[src/rtl/pattern_match_pkg.sv]
// Shared types and default constants for the serial pattern matcher.
// The pattern_match_ctrl header names the optional build macro.
package pattern_match_pkg;

   localparam int unsigned PAT_W_DEFAULT = 8;
   localparam int unsigned CNT_W_DEFAULT = 16;
   localparam logic [7:0]  MATCH_CNT_MAX = 8'd255;

   typedef enum logic [1:0] {
      ST_IDLE,
      ST_FILL,
      ST_SEARCH,
      ST_FLUSH
   } state_e;

endpackage

[src/rtl/pattern_match_ctrl.sv]
// Serial pattern-match controller driving an external shift register.
// Bits enter the register MSB-first. After the register has filled, each
// new bit triggers a compare against the latched pattern one cycle later.
// Build option: PATTERN_MATCH_OVERLAP_EN lets matches overlap. Without it,
// a match restarts the fill, so the next match needs PAT_W fresh bits.
module pattern_match_ctrl
   import pattern_match_pkg::*;
#(
   parameter int unsigned PAT_W = PAT_W_DEFAULT,
   parameter int unsigned CNT_W = CNT_W_DEFAULT
) (
   input  logic             clk_i,
   input  logic             rst_ni,
   input  logic             start_i,
   input  logic             abort_i,
   input  logic [PAT_W-1:0] pattern_i,
   input  logic [CNT_W-1:0] max_bits_i,
   input  logic             d_valid_i,
   input  logic             d_in_i,
   input  logic [PAT_W-1:0] sr_q_i,
   output logic             sr_shift_o,
   output logic             sr_load_o,
   output logic             sr_dir_o,
   output logic             sr_ser_o,
   output logic [PAT_W-1:0] sr_par_o,
   output logic             busy_o,
   output logic             match_o,
   output logic [7:0]       match_cnt_o,
   output logic             done_o
);

`ifdef PATTERN_MATCH_OVERLAP_EN
   localparam bit OVERLAP_EN = 1'b1;
`else
   localparam bit OVERLAP_EN = 1'b0;
`endif

   localparam int unsigned       FILL_W    = $clog2(PAT_W + 1);
   localparam logic [FILL_W-1:0] FILL_FULL = FILL_W'(PAT_W);
   localparam logic [FILL_W-1:0] FILL_LAST = FILL_W'(PAT_W - 1);

   state_e             state_q, state_d;
   logic [PAT_W-1:0]   pat_q, pat_d;
   logic [CNT_W-1:0]   max_q, max_d;
   logic [CNT_W-1:0]   bit_cnt_q, bit_cnt_d;
   logic [FILL_W-1:0]  fill_q, fill_d;
   logic               flush_q, flush_d;
   logic               cmp_q, cmp_d;
   logic               match_q, match_d;
   logic [7:0]         match_cnt_q, match_cnt_d;
   logic               done_q, done_d;

   logic               scanning;
   logic               shift;
   logic               hit;
   logic [CNT_W-1:0]   bit_cnt_inc;
   logic               last_bit;

   assign scanning    = (state_q == ST_FILL) || (state_q == ST_SEARCH);
   assign shift       = scanning && d_valid_i;
   assign hit         = cmp_q && (sr_q_i == pat_q);
   assign bit_cnt_inc = bit_cnt_q + CNT_W'(1);
   assign last_bit    = (bit_cnt_inc == max_q);

   assign sr_shift_o  = shift;
   assign sr_load_o   = rst_ni && start_i && (state_q == ST_IDLE);
   assign sr_dir_o    = 1'b0;
   assign sr_ser_o    = d_in_i;
   assign sr_par_o    = '0;
   assign busy_o      = scanning;
   assign match_o     = match_q;
   assign match_cnt_o = match_cnt_q;
   assign done_o      = done_q;

   // Next-state logic: the compare stage runs whenever a compare is pending,
   // then the FSM decides the scan progress; abort overrides everything
   // except the match count, which keeps whatever it had already reached.
   always_comb begin
      state_d     = state_q;
      pat_d       = pat_q;
      max_d       = max_q;
      bit_cnt_d   = bit_cnt_q;
      fill_d      = fill_q;
      flush_d     = flush_q;
      cmp_d       = 1'b0;
      match_d     = 1'b0;
      match_cnt_d = match_cnt_q;
      done_d      = 1'b0;

      if (hit) begin
         match_d = 1'b1;
         if (match_cnt_q != MATCH_CNT_MAX) begin
            match_cnt_d = match_cnt_q + 8'd1;
         end
      end

      case (state_q)
         ST_IDLE: begin
            if (start_i) begin
               pat_d       = pattern_i;
               max_d       = max_bits_i;
               bit_cnt_d   = '0;
               fill_d      = '0;
               flush_d     = 1'b0;
               match_cnt_d = '0;
               state_d     = (max_bits_i == '0) ? ST_FLUSH : ST_FILL;
            end
         end
         ST_FILL, ST_SEARCH: begin
            if (shift) begin
               bit_cnt_d = bit_cnt_inc;
               if (fill_q != FILL_FULL) begin
                  fill_d = fill_q + FILL_W'(1);
               end
               if ((state_q == ST_SEARCH) || (fill_q == FILL_LAST)) begin
                  cmp_d   = 1'b1;
                  state_d = ST_SEARCH;
               end
            end
            if (!OVERLAP_EN && hit && (state_q == ST_SEARCH)) begin
               state_d = ST_FILL;
               cmp_d   = 1'b0;
               fill_d  = shift ? FILL_W'(1) : '0;
            end
            if (shift && last_bit) begin
               state_d = ST_FLUSH;
               flush_d = 1'b0;
            end
         end
         ST_FLUSH: begin
            flush_d = 1'b1;
            done_d  = !flush_q;
            if (flush_q) begin
               state_d = ST_IDLE;
            end
         end
         default: state_d = ST_IDLE;
      endcase

      if (abort_i && (state_q != ST_IDLE)) begin
         state_d     = ST_IDLE;
         cmp_d       = 1'b0;
         match_d     = 1'b0;
         match_cnt_d = match_cnt_q;
         done_d      = !((state_q == ST_FLUSH) && flush_q);
      end
   end

   // State and counter registers, all cleared asynchronously by reset.
   always_ff @(posedge clk_i or negedge rst_ni) begin
      if (!rst_ni) begin
         state_q     <= ST_IDLE;
         pat_q       <= '0;
         max_q       <= '0;
         bit_cnt_q   <= '0;
         fill_q      <= '0;
         flush_q     <= 1'b0;
         cmp_q       <= 1'b0;
         match_q     <= 1'b0;
         match_cnt_q <= '0;
         done_q      <= 1'b0;
      end else begin
         state_q     <= state_d;
         pat_q       <= pat_d;
         max_q       <= max_d;
         bit_cnt_q   <= bit_cnt_d;
         fill_q      <= fill_d;
         flush_q     <= flush_d;
         cmp_q       <= cmp_d;
         match_q     <= match_d;
         match_cnt_q <= match_cnt_d;
         done_q      <= done_d;
      end
   end

endmodule

[config.mk]
export PLATFORM = asap7
export DESIGN_NAME = pattern_match_ctrl
export DESIGN_NICKNAME = d
export VERILOG_FILES = /design/src/rtl/pattern_match_pkg.sv /design/src/rtl/pattern_match_ctrl.sv
export SDC_FILE = /design/constraint.sdc
export NUM_CORES = 1
export LEC_CHECK = 0
export ABC_AREA = 1
export BUFFER_PORTS_ARGS = -buffer_cell BUFx2_ASAP7_75t_R
export CORE_ASPECT_RATIO = 0.9
export CORE_MARGIN = 0.75
export CORE_UTILIZATION = 43
export CORNER = BC
export CTS_BUF_LIST = BUFx2_ASAP7_75t_R
export DETAILED_ROUTE_END_ITERATION = 10
export PLACE_DENSITY = 0.69
export SETUP_SLACK_MARGIN = 10.0
export SYNTH_ARGS = -nofsm -noshare
export SYNTH_HDL_FRONTEND = slang
export SYNTH_SLANG_ARGS = --single-unit
[constraint.sdc]
# times in ps, capacitances in fF
create_clock -name clk_i -period 610 [get_ports clk_i]
set_input_delay 122 -clock clk_i [delete_from_list [all_inputs] [get_ports clk_i]]
set_output_delay 122 -clock clk_i [all_outputs]
set_load 10 [all_outputs]
# After elaboration in Yosys (flattened, before gate mapping)
# Index checks and enable logic that the tools add are counted.
# classes
addsub	3
n_eq_ne	17
n_mux	34
n_reduce_logical	22
# ops
cell	n
$mux 16	2
$mux 8	4
$pmux 16 s2	1
$add 16x1->16 const B	1
$eq 16x16->1	1
$logic_not 16->1	1
$mux 2	8
$mux 4	4
$mux 1	12
$ne 5x5->1 const B	2
$ne 3x3->1 const B	3
$add 8x1->8 const B	1
$eq 8x8->1	1
$logic_and 1x1->1	8
$ne 8x8->1 const B	1
$pmux 4 s2	1
$reduce_and 4->1	2
$ne 2x2->1 const B	3
$pmux 2 s3	1
$add 4x1->4 const B	1
$eq 2x2->1 const B	2
$eq 4x3->1 const B	1
$ne 4x4->1 const B	1
$reduce_and 2->1	2
other kinds (9)	12
# word_totals
reg_bits	58
input_bits	38
output_inout_bits	23
elab_cells	86

# Logic depth before layout (Yosys ltp)
# Gate-level depths: netlist of run 1.
# depth
word_depth	8
ltp_mapped	16
depth_no_buf	15

# Worst setup path after synthesis of run 1
# Ideal clock, no wire load.
# synth_timing
path_kind	input to output
startpoint	input d_valid_i
endpoint	output sr_shift_o
t_arrival_ps	213.8
required_time_ps	488.0
path_slack_ps	274.2
path_stages	4
path_buffers	2
path_cell_list	BUFx3 NAND2x1 INVx1 BUFx2
# synth_between
elab_chain_len	1
# synth_lines
element	line_no	rtl
from (decl)	pattern_match_ctrl.sv:18	input logic d_valid_i,
$logic_and 1x1->1	pattern_match_ctrl.sv:60	assign shift = scanning && d_valid_i;
to (decl)	pattern_match_ctrl.sv:21	output logic sr_shift_o,
# No other way between the ends.

# Worst setup path in the final report of run 1
# layout_timing
startpoint	register state_q[1]
endpoint	output sr_shift_o
# layout_between
elab_chain_len	3
word_cells_on_any_way	4
classes_between	eq/ne: 2; reduce/logical: 2
# layout_lines
element	line_no	rtl
from (decl)	pattern_match_ctrl.sv:42	state_e state_q, state_d;
from (signal assigned)	pattern_match_ctrl.sv:163	state_q <= state_d;
$eq 2x1->1 / $eq 2x2->1 (equally long branches)	pattern_match_ctrl.sv:59	assign scanning = (state_q == ST_FILL) || (state_q == ST_SEARCH);
$logic_or 1x1->1 (*)	pattern_match_ctrl.sv:59	
$logic_and 1x1->1 (*)	pattern_match_ctrl.sv:60	
# Mark *: on every way between the ends. The rest lies on a longest branch, timed or not.

==> qor.yml, run 1 <==
layout:
  finalNetCount: 617
  syn2layout_area_growth_pct: 13.5
  utilization_pct: 50.0
  drive_above_1_share_pct: 22.3
  final_common_cell: "INVx1"
  most-common-layout-cells: "74 x INVx1, 64 x NOR2x1, 59 x BUFx2"
  multi_input_comb_area_sq_um: 34.0
  nFillCells: 752
  diodes: 0
  seq_area_sq_um: 22.0
routing:
  wl_m2_um: 443
  wirelength_mm: 1.13
  vias_per_cell: 6.34
  routedWlPerCell_um: 1.70
  ant_nets: 0
  dr_wl_m3_um: 554
  vias: 4219
  drt_pass1_iterations: 4
  drc: 0
  drtIter0Drc: 53
  route.m4.wl_um: 102
pwr:
  swShare_pct: 47.1
  seqPwrFrac_pct: 32.2
  ir_drop_uv: 2380
  leakagePower_nw: 33.8
  p_clk_share_pct: 11.3
  powerDensity_nw_per_um2: 10100
  p_switching_uw: 328
  pwr-share-comb_pct: 56.5
  internal_power_uw: 369
synthesis:
  synth_area_leaders: "DFFASRHQNx1 36%, NOR2x1 9.2%, NAND2x1 7.4%, XOR2x2 5.5%, INVx1 5.3%"
  synth-warning-count: 1
  synth_top_area_share_pct: 36.0
  ys_seq_area_share_pct: 36.0
  ys_types: 34
  syn_area_sq_um: 61.1
  yosysTopAreaCell: "DFFASRHQNx1"
  async_flop_share_pct: 100
  syn_inst: 474
  ys_ff_latch: 58
  syn_avg_cell_area_sq_um: 0.129
  ys.flop_type: "DFFASRHQNx1"
critical_path:
  r2r_slack_ps: 302
  required_ps: 488
  crit_type: "register to primary output"
  r2r-end: "state_q[1]"
  crit_fanout: 14
  r2r-start: "bit_cnt_q[0]"
  cp-start-kind: "register"
  worst_setup_path_end_kind: "primary output"
  cp.arrival_ps: 259
  ff2ff_path_depth: 14
clock_tree:
  cts_buffers: 9
  cts_max_level: 3
  cts_hold_buf: 0
  cts_resized: 0
  clk_pin_slew_worst_paths_ps: 21
  cts_setup_buffers: 0
  cts-root-buf: "BUFx2"
  cts_sinks: 58
  clk_path_buf_depth: 2
  cts_tree: "built"
  clock_latency_ps: 47
worst_hold_path:
  hp-class: "register to register"
  holdPathEnd: "flush_q"
  hold_path.startpoint: "flush_q"
  hold_depth: 1
placed_design:
  place_ws_ps: 237
  portBuffers: 49
  gp_congestion: 0.579
  hpwl_um: 871
sta:
  tightest_slew_ps: 147
  final_max_slew_viol_count: 0
  rsz0062_at_grt: "false"
  setup-tns-final_ps: 0
  fmax_ghz: 2.63
  setup_viol_count_final: 0
  layout_min_cycle_time_ps: 381
  setup_ws_ps: 229
  finalHoldViolCount: 0
  finalClockSkew_ps: 3.92
  max_slew_margin_pct: 54.2
  layout_worst_path_cycle_share_pct: 62.4
flow_run:
  maxCapViolCount: 0
floorplanning:
  die_area_sq_um: 180
  core_sq_um: 139
  pin_count: 61
  fp.dieW_um: 14.1
  rows: 41
  die_y_um: 12.8
  initial_utilization_pct: 44.0
global_routing:
  grt_pass1_vias: 4002
  grt_pass1_wl_mm: 1.85
  grt_overflow: 0
  grt_max_degree: 60
  track_usage_pct: 8.10
outcome:
  status: "finished clean"
critical path, stage by stage (launching register included):
cell and delay [ps]:
DFFASRHQNx1 63, XOR2x2 38, NAND2x1 28, INVx1 41, BUFx2 39
registers in the layout (all words and copies together) (netlist names):
register / cells
bit_cnt_q: 16
max_q: 16
match_cnt_o: 8
pat_q: 8
fill_q: 4
state_q: 2
cmp_q: 1
done_o: 1
flush_q: 1
match_o: 1
metrics by stage:
| stage | std cells | hold slack (ps) | area, sq um | total power, mW |
|---|---|---|---|---|
| final | 665 | 39.0 | 69.3 | 0.698 |
| after global routing | 665 | 40.5 | 69.3 | 0.725 |
| after CTS | 665 | 38.6 | 69.3 | 0.700 |
| after detailed placement | 650 | 38.4 | 68.3 | 0.624 |
| after global placement | 650 | 38.7 | 68.3 | 0.618 |
| after floorplan | 539 | 37.2 | 63.9 | 0.587 |
how the worst max path moves through the flow:
stage                     cells after the start  startpoint         end
final                                         4  state_q[1]  sr_shift_o
after global routing                          4  state_q[1]  sr_shift_o
after CTS                                     4  state_q[1]  sr_shift_o
after detailed placement                      4      rst_ni   sr_load_o
after global placement                        4      rst_ni   sr_load_o
after floorplan                               4   d_valid_i  sr_shift_o
logic make-up after synthesis:
kind of cell,Yosys count,synth area share (%)
buf+inv,96,8.17
compound gates,98,17.5
flops,58,36.0
xor+xnor,24,6.30
simple gates,196,31.9
other cells,2,0.143
layer usage:
metal | vias up | GRT usage, % | share of wire (%)
M7 | - | 0 | 0
M1 | 1666 | - | -
M6 | 0 | 0 | 0
M3 | 222 | 15.7 | 49
M2 | 2292 | 18.4 | 39
M5 | 0 | 2.79 | 2.7
M4 | 39 | 3.02 | 9.0
power by group through the flow:
stage	combinational (mW)	sequential [mW]	clock [mW]
global route	0.413	0.228	0.0838
detailed placement	0.395	0.229	0
global placement	0.390	0.229	0
floorplan	0.371	0.216	0
finish	0.394	0.225	0.0785
CTS	0.395	0.226	0.0793
final cells by class:
cell class / instances / share of cell area, %
multi-input combinational: 318 / 49.1
sequential: 58 / 31.7
timing repair buffer: 51 / 5.41
inverter: 74 / 4.67
tie: 67 / 4.23
tap: 82 / 3.45
clock buffer: 10 / 1.05
clock inverter: 5 / 0.421
synth_stat cells, types with 2 or more instances:
library cell	n
NOR2x2	5
DFFASRHQNx1	58
AOI22x1	2
OR2x2	2
OAI22x1	2
NAND2x1	52
NOR2x1	64
INVx1	74
NAND2x2	8
BUFx3	2
BUFx2	18
OA211x2	5
AND3x1	18
OA21x2	4
NOR3x1	5
NAND3x1	13
AND2x2	15
AO32x1	9
AO21x1	32
XOR2x2	21
OR4x1	9
AND5x1	2
AO22x1	4
OAI21x1	25
AOI21x1	14
XNOR2x2	3
Power figures use the tool's default switching activity.
==> run 2: changes to the inputs <==
--- a/config.mk
+++ b/config.mk
@@ -13,7 +13,7 @@
 export CORNER = BC
 export CTS_BUF_LIST = BUFx2_ASAP7_75t_R
 export DETAILED_ROUTE_END_ITERATION = 10
-export PLACE_DENSITY = 0.69
+export PLACE_DENSITY = 0.71
 export SETUP_SLACK_MARGIN = 10.0
 export SYNTH_ARGS = -nofsm -noshare
 export SYNTH_HDL_FRONTEND = slang
==> constraint.sdc (replaced) <==
# times in ps, capacitances in fF
create_clock -name clk_i -period 340 [get_ports clk_i]
set_input_delay 68 -clock clk_i [delete_from_list [all_inputs] [get_ports clk_i]]
set_output_delay 68 -clock clk_i [all_outputs]
set_load 10 [all_outputs]
==> run 2 against run 1 <==
First-iteration DRC count grew 85%. Combinational power grew 83%. Worst hold slack lost 6.0 ps. Utilization grew 0.074 points. Register-to-register slack lost 250 ps. Sequential share of layout area is essentially flat. Clock power grew 72%. Largest cell class unchanged. Highest routed layer unchanged.
==> qor.yml, run 2 (same netlist as run 1, synthesis figures left out) <==
routing:
  route.m4.wl_um: 99  # was 102 um
  drtIter0Drc: 98  # was 53
  ant_nets: 0  # unchanged
  drc: 0  # unchanged
  dr_wl_m3_um: 568  # was 554 um
  wl_m2_um: 448  # was 443 um
  vias_per_cell: 6.28  # was 6.34
  drt_pass1_iterations: 3  # was 4
  vias: 4182  # was 4219
  wirelength_mm: 1.14  # was 1.13 mm
  routedWlPerCell_um: 1.71  # was 1.70 um
pwr:
  pwr-share-comb_pct: 57.4  # was 56.5%
  internal_power_uw: 664  # was 369 uW
  seqPwrFrac_pct: 31.8  # was 32.2%
  p_clk_share_pct: 10.7  # was 11.3%
  leakagePower_nw: 33.9  # was 33.8 nW
  power_mw: 1.25  # was 698 uW
  powerDensity_nw_per_um2: 18100  # was 10100 nW/um^2
  ir_drop_uv: 4520  # was 2380 uV
  p_switching_uw: 590  # was 328 uW
  swShare_pct: 47.1  # about the same
worst_hold_path:
  hp-class: "primary input to register"  # was register to register
global_routing:
  grt_pass1_wl_mm: 1.91  # was 1.85 mm
  grt_pass1_vias: 4096  # was 4002
  grt_max_degree: 59  # was 60
  track_usage_pct: 8.22  # was 8.10%
  grt_overflow: 0  # unchanged
clock_tree:
  cts_setup_buffers: 0  # unchanged
  cts_sinks: 58  # unchanged
  cts_buffers: 9  # unchanged
  cts_max_level: 3  # unchanged
  cts_resized: 0  # unchanged
  cts_hold_buf: 0  # unchanged
  cts-root-buf: "BUFx2"  # unchanged
  clk_pin_slew_worst_paths_ps: 23  # was 21 ps
  cts_tree: "built"  # unchanged
  clock_latency_ps: 44  # was 47 ps
  clk_path_buf_depth: 2  # unchanged
floorplanning:
  fp.dieW_um: 14.1  # unchanged
  initial_utilization_pct: 44.0  # unchanged
  pin_count: 61  # unchanged
  die_y_um: 12.8  # unchanged
  core_sq_um: 139  # unchanged
  die_area_sq_um: 180  # unchanged
  rows: 41  # unchanged
layout:
  nFillCells: 761  # was 752
  finalNonFillerCells: 666  # was 665
  syn2layout_area_growth_pct: 13.7  # was 13.5%
  drive_above_1_share_pct: 22.4  # was 22.3%
  final_common_cell: "INVx1"  # unchanged
  finalNetCount: 619  # was 617
  most-common-layout-cells: "74 x INVx1, 64 x NOR2x1, 58 x DFFASRHQNx1, 58 x TIEHIx1, 58 x BUFx2"  # was 74 x INVx1, 64 x NOR2x1, 59 x BUFx2
  seq_area_sq_um: 22.0  # unchanged
  multi_input_comb_area_sq_um: 34.0  # unchanged
  reg_top3: "bit_cnt_q (16), max_q (16)"  # unchanged
  diodes: 0  # unchanged
sta:
  layout_worst_path_cycle_share_pct: 86.3
  setup_ws_ps: 46.7  # was 229 ps
  finalClockSkew_ps: 3.88  # was 3.92 ps
  tightest_slew_ps: 166  # was 147 ps
  whs_ps: 33.0  # was 39.0 ps
  setup_viol_count_final: 0  # unchanged
  rsz0062_at_grt: "false"  # unchanged
  finalHoldViolCount: 0  # unchanged
  max_slew_margin_pct: 48.2  # was 54.2%
  fmax_ghz: 3.41
  setup-tns-final_ps: 0  # unchanged
  layout_min_cycle_time_ps: 293
  final_max_slew_viol_count: 0  # unchanged
placed_design:
  place_inst: 652  # was 650
  place_ws_ps: 52.0  # was 237 ps
  portBuffers: 49  # unchanged
  gp_congestion: 0.528  # was 0.579
  hpwl_um: 901  # was 871 um
outcome:
  status: "finished clean"  # unchanged
flow_run:
  maxCapViolCount: 0  # unchanged
critical_path:
  crit_fanout: 7  # was 14
  crit_type: "register to primary output"  # unchanged
  required_ps: 272  # was 488 ps
  cp-start-kind: "register"  # unchanged
  worst_setup_path_end_kind: "primary output"  # unchanged
  cp.arrival_ps: 225  # was 259 ps
-- run 2: through the flow --
step	util (%)	cell area [sq um]
after floorplan	-	63.9
after global placement	49.4	68.5
after detailed placement	49.4	68.5
after CTS	50.1	69.4
after global routing	50.1	69.4
final	50.1	69.4
-- run 2: final timing paths --
kind	startpoint	cells after the start	endpoint	slack (ps)
worst max register to register	bit_cnt_q[7]	14	state_q[0]	48
min in group asynchronous	rst_ni	2	done_o	46
worst min-delay path	pattern_i[3]	2	pat_q[3]	33
max in group asynchronous	rst_ni	2	bit_cnt_q[1]	242
worst min register to register	flush_q	1	flush_q	40
worst max-delay path	state_q[1]	4	sr_shift_o	47
-- run 2: power groups by stage --
| stage | Sequential, mW | Clock (mW) | Combinational (mW) |
|---|---|---|---|
| detailed placement | 0.406 | 0 | 0.722 |
| CTS | 0.400 | 0.136 | 0.723 |
| floorplan | 0.387 | 0 | 0.666 |
| finish | 0.399 | 0.135 | 0.720 |
| global placement | 0.405 | 0 | 0.713 |
| global route | 0.405 | 0.144 | 0.757 |
-- run 2: cell type report --
cell class | instances | area share, %
Tap cell | 82 | 3.44
Tie cell | 67 | 4.22
Timing Repair Buffer | 53 | 5.65
Inverter | 74 | 4.66
Clock inverter | 5 | 0.420
Multi-Input combinational cell | 318 | 49.0
Clock buffer | 9 | 0.945
Sequential cell | 58 | 31.7
-- run 2: worst max-delay path: stages, from the launching register on --
cell and delay, ps:
DFFASRHQNx1 63, XOR2x2 39, NAND2x1 31, INVx1 15, BUFx2 29
-- run 2: layer usage --
layer / global-route usage, % / vias up / part of all wire (%)
M7: 0 / - / 0
M6: 0 / 0 / 0
M5: 1.70 / 0 / 1.9
M4: 2.39 / 39 / 8.7
M3: 16.6 / 213 / 50
M2: 19.5 / 2261 / 39
M1: - / 1669 / -
==> run 3: changes to the inputs <==
--- a/config.mk
+++ b/config.mk
@@ -13,7 +13,8 @@
 export CORNER = BC
 export CTS_BUF_LIST = BUFx2_ASAP7_75t_R
 export DETAILED_ROUTE_END_ITERATION = 10
-export PLACE_DENSITY = 0.71
+export PLACE_DENSITY = 0.69
+export RECOVER_POWER = 50
 export SETUP_SLACK_MARGIN = 10.0
 export SYNTH_ARGS = -nofsm -noshare
 export SYNTH_HDL_FRONTEND = slang
==> constraint.sdc (replaced) <==
# times in ps, capacitances in fF
create_clock -name clk_i -period 289 [get_ports clk_i]
set_input_delay 57.8 -clock clk_i [delete_from_list [all_inputs] [get_ports clk_i]]
set_output_delay 57.8 -clock clk_i [all_outputs]
set_load 10 [all_outputs]
==> run 3 against run 2 <==
Clock power increased by 30%. Utilization is 1.2 points higher. Sequential cell count unchanged. Clock-buffer cell count stayed put. Via count increased by 3.6%. Worst hold slack got worse by 11 ps. Sequential power up 15%. Global-route usage rose by 0.16 points. Worst setup slack worse by 28 ps. Final area rose by 2.4%. Critical endpoint is now state_q[0]. Largest power group unchanged. Highest routed layer unchanged.
==> qor.yml, run 3 (same netlist as run 1, synthesis figures left out) <==
outcome:
  status: "finished clean"  # unchanged
layout:
  drive_above_1_share_pct: 25.2  # was 22.4%
  nFillCells: 718  # was 761
  syn2layout_area_growth_pct: 16.5  # was 13.7%
  reg_top3: "bit_cnt_q (16), max_q (16)"  # unchanged
  final_common_cell: "INVx1"  # unchanged
  utilization_pct: 51.3  # was 50.1%
  finalNetCount: 636  # was 619
  most-common-layout-cells: "73 x INVx1, 64 x NOR2x1, 61 x BUFx2"  # was 74 x INVx1, 64 x NOR2x1, 58 x DFFASRHQNx1, 58 x TIEHIx1, 58 x BUFx2
  diodes: 0  # unchanged
worst_hold_path:
  hold_path.startpoint: "pattern_i[3]"  # unchanged
  hold_depth: 2  # unchanged
  hp-class: "primary input to register"  # unchanged
  holdPathEnd: "pat_q[3]"  # unchanged
clock_tree:
  cts-root-buf: "BUFx2"  # unchanged
  cts_hold_buf: 0  # unchanged
  clk_pin_slew_worst_paths_ps: 24  # was 23 ps
  cts_tree: "built"  # unchanged
  cts_sinks: 58  # unchanged
  cts_max_level: 3  # unchanged
  clk_path_buf_depth: 2  # unchanged
  cts_buffers: 9  # unchanged
  clock_latency_ps: 46  # was 44 ps
routing:
  drt_pass1_iterations: 3  # unchanged
  ant_nets: 0  # unchanged
  vias: 4331  # was 4182
  drc: 0  # unchanged
  wirelength_mm: 1.18  # was 1.14 mm
  vias_per_cell: 6.32  # was 6.28
  routedWlPerCell_um: 1.72  # was 1.71 um
  drtIter0Drc: 54  # was 98
sta:
  max_slew_margin_pct: 36.0  # was 48.2%
  layout_worst_path_cycle_share_pct: 93.5
  setup-tns-final_ps: 0  # unchanged
  rsz0062_at_grt: "false"  # unchanged
  tightest_slew_ps: 205  # was 166 ps
  finalHoldViolCount: 0  # unchanged
  layout_min_cycle_time_ps: 270
  finalClockSkew_ps: 4.56  # was 3.88 ps
  fmax_ghz: 3.70
  final_max_slew_viol_count: 0  # unchanged
  setup_viol_count_final: 0  # unchanged
critical_path:
  worstPathCellList: "NOR2x1 -> NAND2x2 -> NOR2x2 -> NAND2x2 -> NOR2x2 -> NAND2x2 -> AOI21x1 -> NOR2x1 -> NAND2x1 -> NOR2x2 -> AOI21x1 -> OAI21x1 -> NAND3x1 -> NAND2x2"  # was XOR2x2 -> NAND2x1 -> INVx1 -> BUFx2
  critical_path.max_stage_delay_ps: 48  # was 63 ps
  ff2ff_path_depth: 14  # unchanged
  worst_setup_path_end_kind: "register"  # was primary output
  r2r-end: "state_q[0]"  # unchanged
  crit_fanout: 7  # unchanged
  crit_type: "register to register"  # was register to primary output
  r2r_slack_ps: 19  # was 48 ps
  cp-startpoint: "bit_cnt_q[6]"  # was state_q[1]
  r2r-start: "bit_cnt_q[6]"  # was bit_cnt_q[7]
  cp-start-kind: "register"  # unchanged
  slowest_stage: "DFFASRHQNx1"  # unchanged
  required_ps: 321  # was 272 ps
  cp.arrival_ps: 302  # was 225 ps
  crit_path_frequent_cell: "NAND2x2"
global_routing:
  grt_pass1_wl_mm: 1.93  # was 1.91 mm
  grt_max_degree: 59  # unchanged
  grt_overflow: 0  # unchanged
  track_usage_pct: 8.38  # was 8.22%
  grt_pass1_vias: 4203  # was 4096
placed_design:
  hpwl_um: 915  # was 901 um
  portBuffers: 49  # unchanged
  gp_congestion: 0.542  # was 0.528
flow_run:
  maxCapViolCount: 0  # unchanged
floorplanning:
  fp.dieW_um: 14.1  # unchanged
  die_y_um: 12.8  # unchanged
  core_sq_um: 139  # unchanged
  initial_utilization_pct: 44.0  # unchanged
  die_area_sq_um: 180  # unchanged
  pin_count: 61  # unchanged
  rows: 41  # unchanged
pwr:
  ir_drop_uv: 5810  # was 4520 uV
  powerDensity_nw_per_um2: 21300  # was 18100 nW/um^2
  leakagePower_nw: 36.1  # was 33.9 nW
==> run 3: cell count changes in the layout (fill, tap and decap cells not counted), sizes merged <==
cell and delta:
BUF +17, INV +2
==> run 3: how the worst max path moves through the flow <==
stage	end	depth (start not counted)	slack [ps]
2_1_floorplan	state_q[0]	13	19
3_3_place_gp	state_q[0]	14	18
3_5_place_dp	state_q[0]	14	9
4_1_cts	state_q[0]	14	10
5_1_grt	state_q[0]	14	9
6_report	state_q[0]	14	19
==> run 3: through the flow <==
stage                     power, mW  hold slack (ps)  cell area, sq um  instances  setup WS [ps]
after floorplan                1.24             37.2              63.9        539           19.4
after CTS                      1.51             20.4              70.6        679           10.5
after global placement         1.33             39.3              69.3        661           18.3
after global routing           1.57             17.3              71.1        685           9.37
final                          1.51             21.8              71.1        685           18.9
after detailed placement       1.34             39.0              69.3        661           9.29
==> run 3: power breakdown <==
part / total [mW] / internal [mW] / leakage (nW) / switching, mW
Combinational: 0.879 / 0.388 / 29.2 / 0.491
Sequential: 0.459 / 0.363 / 6.23 / 0.0961
Clock: 0.175 / 0.0516 / 0.685 / 0.123
Total: 1.51 / 0.802 / 36.1 / 0.710
==> run 3: timing repair <==
| action | in CTS | in global routing |
|---|---|---|
| setup buffers | 2 | 6 |
| endpoints found under the hold margin | 0 | 0 |
| endpoints found under the setup margin | 3 | 2 |
| pin swaps | 1 | 6 |
| resized for setup | 0 | 2 |
==> run 3: area by class of cell <==
type | count | area [sq um] | share of cell area, %
multi-input combinational | 318 | 34.1 | 47.9
sequential | 58 | 22.0 | 30.9
timing repair buffer | 70 | 5.37 | 7.55
inverter | 74 | 3.25 | 4.57
tie | 67 | 2.93 | 4.12
tap | 82 | 2.39 | 3.36
clock buffer | 9 | 0.656 | 0.923
clock inverter | 7 | 0.467 | 0.656
==> run 3: critical path: cells and delay by family, from the launching register on <==
family	cells	cell delay [ps]
flops	1	48
simple gates	11	170
compound gates	3	33
==> run 3: per-layer routing <==
metal  up-vias  wire, um  global-route usage (%)  part of all wire (%)
M5           0        22                    1.72                   1.9
M4          33       102                    2.57                   8.7
M7           -         0                       0                     0
M1        1705         -                       -                     -
M3         223       587                    16.7                    50
M6           0         0                       0                     0
M2        2370       465                    20.0                    40
